===== src/rtl/wb_stage.sv =====
// -----------------------------------------------------------------------------
// wb_stage
//   Memory / writeback stage of the 3-stage pipeline. Completes data-memory
//   accesses issued from the execute-stage register, aligns and extends load
//   data, builds store strobes and lane-replicated store data, drives the
//   register-file write port and counts retired instructions. A small FSM
//   tracks outstanding loads/stores and abandons them after MEM_TIMEOUT wait
//   cycles, raising a sticky bus_error.
//
// Optional feature macro: WB_MISALIGN_CHECK_EN
//   When defined, misaligned halfword/word accesses abort immediately
//   (no memory request, no register write, no stall, bus_error set).
//
// Parameters
//   MEM_TIMEOUT     : wait cycles before an access is abandoned (1..255)
// Ports
//   clk, reset      : clock, asynchronous active-low reset
//   wb_result       : ALU result or store data
//   wb_mem_write    : instruction is a store
//   wb_alu_to_reg   : instruction writes its destination register
//   wb_mem_to_reg   : instruction is a load
//   wb_dest_reg_sel : destination register index
//   wb_read_address : access address bits [1:0]
//   mem_alu_operation : funct3 width code (0 B, 1 H, 2 W, 4 BU, 5 HU)
//   dmem_rdata/dmem_rvalid : load data and its valid
//   dmem_wready     : memory accepts the store this cycle
//   dmem_wvalid/dmem_wdata/dmem_wstrb : store request
//   rf_we/rf_waddr/rf_wdata : register-file write port
//   stall_read      : hold the execute-to-writeback register
//   instret         : retired-instruction counter
//   bus_error       : sticky timeout / misalignment flag
// -----------------------------------------------------------------------------
module wb_stage #(
  parameter int unsigned MEM_TIMEOUT = 16
) (
  input  logic        clk,
  input  logic        reset,
  input  logic [31:0] wb_result,
  input  logic        wb_mem_write,
  input  logic        wb_alu_to_reg,
  input  logic        wb_mem_to_reg,
  input  logic [4:0]  wb_dest_reg_sel,
  input  logic [1:0]  wb_read_address,
  input  logic [2:0]  mem_alu_operation,
  input  logic [31:0] dmem_rdata,
  input  logic        dmem_rvalid,
  input  logic        dmem_wready,
  output logic        dmem_wvalid,
  output logic [31:0] dmem_wdata,
  output logic [3:0]  dmem_wstrb,
  output logic        rf_we,
  output logic [4:0]  rf_waddr,
  output logic [31:0] rf_wdata,
  output logic        stall_read,
  output logic [63:0] instret,
  output logic        bus_error
);

  localparam logic [7:0] TIMEOUT_C = 8'(MEM_TIMEOUT);

  typedef enum logic [1:0] {
    ST_IDLE       = 2'd0,
    ST_LOAD_WAIT  = 2'd1,
    ST_STORE_WAIT = 2'd2
  } state_e;

  typedef enum logic [1:0] {
    SZ_BYTE = 2'd0,
    SZ_HALF = 2'd1,
    SZ_WORD = 2'd2
  } size_e;

  state_e      state_r;
  logic [7:0]  wait_cnt_r;
  logic [63:0] instret_r;
  logic        bus_error_r;

  logic        is_load_s;
  logic        is_store_s;
  logic        is_bubble_s;
  size_e       size_s;
  logic        misalign_s;
  logic        timeout_s;
  logic        abort_s;
  logic        access_done_s;
  logic        retire_s;
  logic [7:0]  load_byte_s;
  logic [15:0] load_half_s;
  logic [31:0] load_data_s;

  // Decode the instruction class, access size and abort conditions.
  always_comb begin
    is_load_s   = wb_mem_to_reg;
    // A load flagged together with a store wins; the store is dropped.
    is_store_s  = wb_mem_write & ~wb_mem_to_reg;
    is_bubble_s = ~(wb_mem_write | wb_alu_to_reg | wb_mem_to_reg);

    case (mem_alu_operation)
      3'd0, 3'd4: size_s = SZ_BYTE;
      3'd1, 3'd5: size_s = SZ_HALF;
      default:    size_s = SZ_WORD;
    endcase

`ifdef WB_MISALIGN_CHECK_EN
    if ((is_load_s | is_store_s) && (state_r == ST_IDLE)) begin
      misalign_s = ((size_s == SZ_HALF) && wb_read_address[0]) ||
                   ((size_s == SZ_WORD) && (wb_read_address != 2'd0));
    end else begin
      misalign_s = 1'b0;
    end
`else
    misalign_s = 1'b0;
`endif

    timeout_s = (state_r != ST_IDLE) && (wait_cnt_r == TIMEOUT_C);
    abort_s   = timeout_s | misalign_s;

    if (is_load_s) begin
      access_done_s = dmem_rvalid;
    end else if (is_store_s) begin
      access_done_s = dmem_wready;
    end else begin
      access_done_s = 1'b1;
    end

    // Aborted accesses still retire so the pipeline keeps moving.
    retire_s = ~is_bubble_s & (access_done_s | abort_s);
  end

  // Select and extend load data from the returned word.
  always_comb begin
    case (wb_read_address)
      2'd0:    load_byte_s = dmem_rdata[7:0];
      2'd1:    load_byte_s = dmem_rdata[15:8];
      2'd2:    load_byte_s = dmem_rdata[23:16];
      2'd3:    load_byte_s = dmem_rdata[31:24];
      default: load_byte_s = dmem_rdata[7:0];
    endcase

    if (wb_read_address[1]) begin
      load_half_s = dmem_rdata[31:16];
    end else begin
      load_half_s = dmem_rdata[15:0];
    end

    case (mem_alu_operation)
      3'd0:    load_data_s = {{24{load_byte_s[7]}}, load_byte_s};
      3'd1:    load_data_s = {{16{load_half_s[15]}}, load_half_s};
      3'd4:    load_data_s = {24'h000000, load_byte_s};
      3'd5:    load_data_s = {16'h0000, load_half_s};
      default: load_data_s = dmem_rdata;
    endcase
  end

  // Store request: replicated data, byte strobes and request valid.
  always_comb begin
    case (size_s)
      SZ_BYTE: begin
        dmem_wdata = {4{wb_result[7:0]}};
        dmem_wstrb = 4'b0001 << wb_read_address;
      end
      SZ_HALF: begin
        dmem_wdata = {2{wb_result[15:0]}};
        if (wb_read_address[1]) begin
          dmem_wstrb = 4'b1100;
        end else begin
          dmem_wstrb = 4'b0011;
        end
      end
      default: begin
        dmem_wdata = wb_result;
        dmem_wstrb = 4'hF;
      end
    endcase

    if ((state_r == ST_IDLE) || (state_r == ST_STORE_WAIT)) begin
      dmem_wvalid = is_store_s & ~abort_s;
    end else begin
      dmem_wvalid = 1'b0;
    end
  end

  // Register-file write port and pipeline stall.
  always_comb begin
    rf_waddr = wb_dest_reg_sel;

    if (wb_mem_to_reg) begin
      rf_wdata = load_data_s;
    end else begin
      rf_wdata = wb_result;
    end

    rf_we = wb_alu_to_reg & (wb_dest_reg_sel != 5'd0) &
            (~is_load_s | dmem_rvalid) & ~abort_s;

    // Dropping the stall on the handshake cycle lets the register advance
    // at the next edge, so the completed instruction is never replayed.
    stall_read = ~abort_s & ((is_load_s & ~dmem_rvalid) |
                             (is_store_s & ~dmem_wready));
  end

  // Access FSM, wait counter, retire counter and sticky error flag.
  always_ff @(posedge clk or negedge reset) begin
    if (!reset) begin
      state_r     <= ST_IDLE;
      wait_cnt_r  <= 8'd0;
      instret_r   <= 64'd0;
      bus_error_r <= 1'b0;
    end else begin
      if (retire_s) begin
        instret_r <= instret_r + 64'd1;
      end else begin
        instret_r <= instret_r;
      end

      if (abort_s) begin
        bus_error_r <= 1'b1;
      end else begin
        bus_error_r <= bus_error_r;
      end

      if (abort_s) begin
        state_r    <= ST_IDLE;
        wait_cnt_r <= 8'd0;
      end else begin
        case (state_r)
          ST_IDLE: begin
            // The first stalled cycle is counted on entry to a wait state,
            // so the counter equals the number of stall cycles seen so far.
            if (is_load_s && !dmem_rvalid) begin
              state_r    <= ST_LOAD_WAIT;
              wait_cnt_r <= 8'd1;
            end else if (is_store_s && !dmem_wready) begin
              state_r    <= ST_STORE_WAIT;
              wait_cnt_r <= 8'd1;
            end else begin
              state_r    <= ST_IDLE;
              wait_cnt_r <= 8'd0;
            end
          end
          ST_LOAD_WAIT: begin
            if (!is_load_s || dmem_rvalid) begin
              state_r    <= ST_IDLE;
              wait_cnt_r <= 8'd0;
            end else begin
              state_r    <= ST_LOAD_WAIT;
              wait_cnt_r <= (wait_cnt_r == 8'hFF) ? wait_cnt_r : wait_cnt_r + 8'd1;
            end
          end
          ST_STORE_WAIT: begin
            if (!is_store_s || dmem_wready) begin
              state_r    <= ST_IDLE;
              wait_cnt_r <= 8'd0;
            end else begin
              state_r    <= ST_STORE_WAIT;
              wait_cnt_r <= (wait_cnt_r == 8'hFF) ? wait_cnt_r : wait_cnt_r + 8'd1;
            end
          end
          default: begin
            state_r    <= ST_IDLE;
            wait_cnt_r <= 8'd0;
          end
        endcase
      end
    end
  end

  assign instret   = instret_r;
  assign bus_error = bus_error_r;

endmodule

===== config.mk =====
export PLATFORM = ihp-sg13g2
export DESIGN_NAME = wb_stage
export DESIGN_NICKNAME = d
export VERILOG_FILES = /design/src/rtl/wb_stage.sv
export SDC_FILE = /design/constraint.sdc
export NUM_CORES = 1
export LEC_CHECK = 0
export BUFFER_PORTS_ARGS = -buffer_cell sg13g2_buf_2
export CAP_MARGIN = 20
export CORE_MARGIN = 25
export CORE_UTILIZATION = 51
export CTS_BUF_LIST = sg13g2_buf_8
export DETAILED_ROUTE_END_ITERATION = 10
export PLACE_DENSITY = 0.84
export SYNTH_ARGS = -nofsm -noshare
export SYNTH_HDL_FRONTEND = slang
export SYNTH_SLANG_ARGS = --single-unit

===== constraint.sdc =====
create_clock -name clk -period 2.27 [get_ports clk]
set_input_delay 0.227 -clock clk [delete_from_list [all_inputs] [get_ports clk]]
set_output_delay 0.227 -clock clk [all_outputs]
set_load 0.01 [all_outputs]

* Word-level counts from Yosys, hierarchy flattened
Cells that the tools add are included.
** Storage, ports and cells
- Register bits after elaboration :: 75
- Bits of input ports :: 81
- Output and inout bits :: 141
- Logic and storage cells :: 78
** Operators by class
- Add/sub/neg operators :: 2
- Equal/unequal tests :: 11
- Shifts and indexed selects :: 1
- Muxes and demuxes :: 24
- Bitwise operators :: 18
- Reductions and logical operators :: 18
** Operators with widths (count)
- $pmux W32 S4 :: 1
- $add A64 B1 Y64 const B :: 1
- $pmux W32 S2 :: 1
- $mux W32 :: 1
- $mux W8 :: 4
- $pmux W8 S4 :: 1
- $pmux W8 S3 :: 1
- $mux W16 :: 1
- $and A1 B1 Y1 :: 9
- $add A8 B1 Y8 const B :: 1
- $eq A8 B5 Y1 const B :: 1
- $eq A8 B8 Y1 const B :: 1
- $mux W2 :: 4
- $pmux W4 S2 :: 1
- $eq A2 B1 Y1 const B :: 3
- $eq A2 B2 Y1 const B :: 3
- $eq A3 B3 Y1 const B :: 2
- $logic_not A2 Y1 :: 3
- $mux W1 :: 6
- $pmux W2 S3 :: 1
- $or A1 B1 Y1 :: 5
- $reduce_bool A5 Y1 :: 1
- $logic_not A1 Y1 :: 4
- $mux W4 :: 1
- other kinds (9) :: 17

* Logic depth before layout (Yosys ltp)
- Depth after elaboration :: 7
- Mapped depth :: 9
- Gate-level depth less buffers :: 6

* Least setup slack after synthesis
Ideal clock, no wire load.
- Path kind :: reg2reg
- Start point :: register wait_cnt_r[0]
- End point :: register instret_r[56] (netlist: instret[56])
- Library setup time :: 0.124 ns
- Data arrival time :: 1.472 ns
- Required time :: 2.146 ns
- Slack :: 0.674 ns
- Cell stages (with the launch flop) :: 10
- Path buffers :: 3
- Path through :: dfrbpq_1 nor4_2 nand4_1 a221oi_1 buf_4 and4_1 buf_8 buf_16 nand4_1 xnor2_1
** On the way
- Cells in the longest elaborated chain, start to end :: 4
** RTL lines
- start, declared :: RTL line 74 : logic [7:0] wait_cnt_r;
- start signal, assigned :: RTL line 247 : wait_cnt_r <= (wait_cnt_r == 8'hFF) ? wait_cnt_r : wait_cnt_r + 8'd1;
- start signal, assigned :: RTL line 256 : wait_cnt_r <= (wait_cnt_r == 8'hFF) ? wait_cnt_r : wait_cnt_r + 8'd1;
- $eq A8 B5 Y1 :: RTL line 115 : timeout_s = (state_r != ST_IDLE) && (wait_cnt_r == TIMEOUT_C);
- $logic_and A1 B1 Y1 :: RTL line 115
- $or A1 B1 Y1 :: RTL line 127 : retire_s = ~is_bubble_s & (access_done_s | abort_s);
- $and A1 B1 Y1 :: RTL line 127
- end signal, assigned :: RTL line 211 : instret_r <= instret_r + 64'd1;
- end signal, assigned :: RTL line 213 : instret_r <= instret_r;
- end, declared :: RTL line 75 : logic [63:0] instret_r;
Every way passes these cells.
A chain may end at the register's enable or synchronous reset.

* Worst setup path after layout
- Start point :: register wait_cnt_r[0]
- End point :: register instret_r[47] (netlist: instret[47])
The elaborated chain is that of the path after synthesis.

==> impl_metrics.csv <==
group,metric,value,unit
outcome,outcome,"complete, but fails checks",
outcome,failed_checks,"max-fanout violations",
timing,fin_tns_setup,0,ps
clocking,cts_resized,0,
setup_path,crit_path_end,"instret[47]",
clocking,cts_buffers,17,
floorplan,start_util,0.531,
global_routing,antenna_found_initial,0,
placement,hpwl,21.0,mm
logic_synthesis,syn_nets,631,
logic_synthesis,ys_seq_area_frac,0.431,
setup_path,r2r-start,"wait_cnt_r[0]",
clocking,ctsRootBufferMaster,"buf_8",
hold_path,hold_start,"wb_mem_to_reg",
cells_and_area,layout_commonest_cell,"buf_2",
hold_path,min_path_cells,2,
pwr,powerDensity,306,nW/um^2
timing,fin_hold_ws,195,ps
logic_synthesis,yosysWarnings,1,
global_routing,grt_pass1_vias,4853,
logic_synthesis,syn-instance-count,550,
clocking,htreeDepth,4,
clocking,worstSkewPairLatency,220,ps
timing,worst_slack,270,ps
timing,grt_setup_unrepaired,"no",
logic_synthesis,ys_seq_elements,75,
cells_and_area,drive_gt1_frac,0.308,
global_routing,grt_max_degree,17,
setup_path,r2r_cells,8,
setup_path,crit_path_start,"wait_cnt_r[0]",
detailed_routing,totalWireLength,24.8,mm
timing,min_period,2000,ps
cells_and_area,mostFrequentLayoutCells,"222 x buf_2, 75 x dfrbpq_1, 57 x xnor2_1",
placement,gp_congestion,0.595,
floorplan,die_x,179,um
logic_synthesis,syn_area,8520,sq um
setup_path,worst_ep_required_time,2370,ps
placement,pre_cts_ws,302,ps
floorplan,row_count,33,
cells_and_area,n_fill_cell,791,
timing,setup_viol,0,
setup_path,endpoint_kind,"flop",
hold_path,hold_path.class,"in -> reg",
timing,relSlewSlack,0.841,
timing,hold_violations,0,
cells_and_area,syn2layout_area_growth,27.0,%
detailed_routing,vias_per_cell,6.24,
clocking,ctsLongestPathBuffers,2,
pwr,power_leakage,398,nW
timing,drv_fanout,1,
cells_and_area,n_antenna_cell,0,
floorplan,dieArea,32100,sq um
detailed_routing,drt_iter0_drc,374,
setup_path,criticalPathCategory,"reg -> reg",
placement,placed_area,10400,sq um
floorplan,coreArea,16000,sq um
detailed_routing,dr.pass1.iters,5,
detailed_routing,drt-wirelength-per-cell,31.6,um
floorplan,die_y,179,um
global_routing,grt_remaining_overflow,0,
timing,worst_pin_slew,399,ps
global_routing,grt_usage,0.103,
timing,drv_slew,0,
clocking,cts_sinks,75,
global_routing,grt_first_pass_wirelength,36.4,mm
pwr,ir_worst_vdd,3390,uV
floorplan,pin_count,222,
clocking,cts_setup_buffers,0,
logic_synthesis,syn_area_per_cell,15.5,sq um
clocking,clkTransAtPathRegs,30,ps
setup_path,start_kind,"flop",
setup_path,cp_max_fo,8,
detailed_routing,ant_nets,0,
job,drv_cap,0,
detailed_routing,via_count,4905,
timing,timing.final.crit_share,0.881,
clocking,ctsHoldBuffers,0,
detailed_routing,route.detailed.drc,0,
timing,skew,5.75,ps
timing,max_freq,500,MHz
setup_path,ff2ff_setup_slack,270,ps
setup_path,crit_arrival,2100,ps
floorplan,taps,0,
logic_synthesis,synth_cell_types,30,
cells_and_area,nets,864,
cells_and_area,final_cell_area,10800,sq um
clocking,cts_tree,"done",
setup_path,reg2reg_to,"instret[47]",
placement,port_buffers,221,
[how the worst min path moves through the flow]
stage,slack [ps],endpoint
after floorplan,290,instret[63]
after global placement,270,instret[63]
after detailed placement,270,instret[63]
after CTS,180,state_r[1]
after global routing,190,state_r[1]
final,190,state_r[1]
[routing by layer]
metal,vias to the layer above,routed length (um),global-route usage
Metal1,2411,-,-
Metal2,2270,14100,0.286
Metal3,222,9630,0.141
Metal4,2,1100,0.000993
Metal5,-,4,0
[cell usage after synthesis (all sizes together)]
library cell  number  area (sq um)
a21o               3          38.1
a21oi             24           218
a221oi             4          58.1
a22oi             40           434
and2              13           118
and3              11           140
and4              10           149
buf               52           464
dfrbpq            75          3670
inv               37           201
mux2              20           363
nand2             56           406
nand2b             5          45.4
nand3             26           236
nand3b             7          88.9
nand4             19           207
nor2              29           210
nor2b              6          54.4
nor3              10          90.7
nor4               5          65.3
o21ai             28           254
or2                3          27.2
xnor2             57           827
xor2              10           145
[flip-flops by register name, indices dropped and copies added, names as in the netlist]
name,cells
instret,64
wait_cnt_r,8
state_r,2
bus_error,1
[cell families after synthesis]
group	Yosys count	share of synthesized area
compound gates	99	0.118
buf+inv	89	0.0782
flops	75	0.431
simple gates	200	0.216
xor+xnor	67	0.114
mux	20	0.0426
[worst max-delay path, cell delays in order, from the launching register on]
cell,delay [ps]
dfrbpq_1,210
nor4_2,210
nand4_1,150
buf_1,130
a221oi_1,370
and4_1,330
buf_1,200
nand4_1,170
xnor2_1,120
[power by group]
| part | total (mW) | internal, mW | switching, mW |
|---|---|---|---|
| combinational | 0.476 | 0.218 | 0.258 |
| clock | 0.892 | 0.550 | 0.342 |
| sequential | 1.94 | 1.88 | 0.0544 |
| total | 3.31 | 2.65 | 0.654 |
[layout make-up]
type	count	area, sq um	share of cell area
Clock buffer	17	401	0.0371
Clock inverter	5	27.2	0.00252
Inverter	37	201	0.0186
Multi-Input combinational cell	386	4180	0.386
Sequential cell	75	3670	0.340
Timing Repair Buffer	266	2330	0.216
[stage by stage]
stage | instances | util | total power [mW]
floorplan | 550 | - | 2.16
global placement | 764 | 0.647 | 2.41
detailed placement | 764 | 0.647 | 2.43
CTS | 786 | 0.674 | 3.32
global route | 786 | 0.674 | 3.42
finish | 786 | 0.674 | 3.31
(Power assumes the default switching activity.)
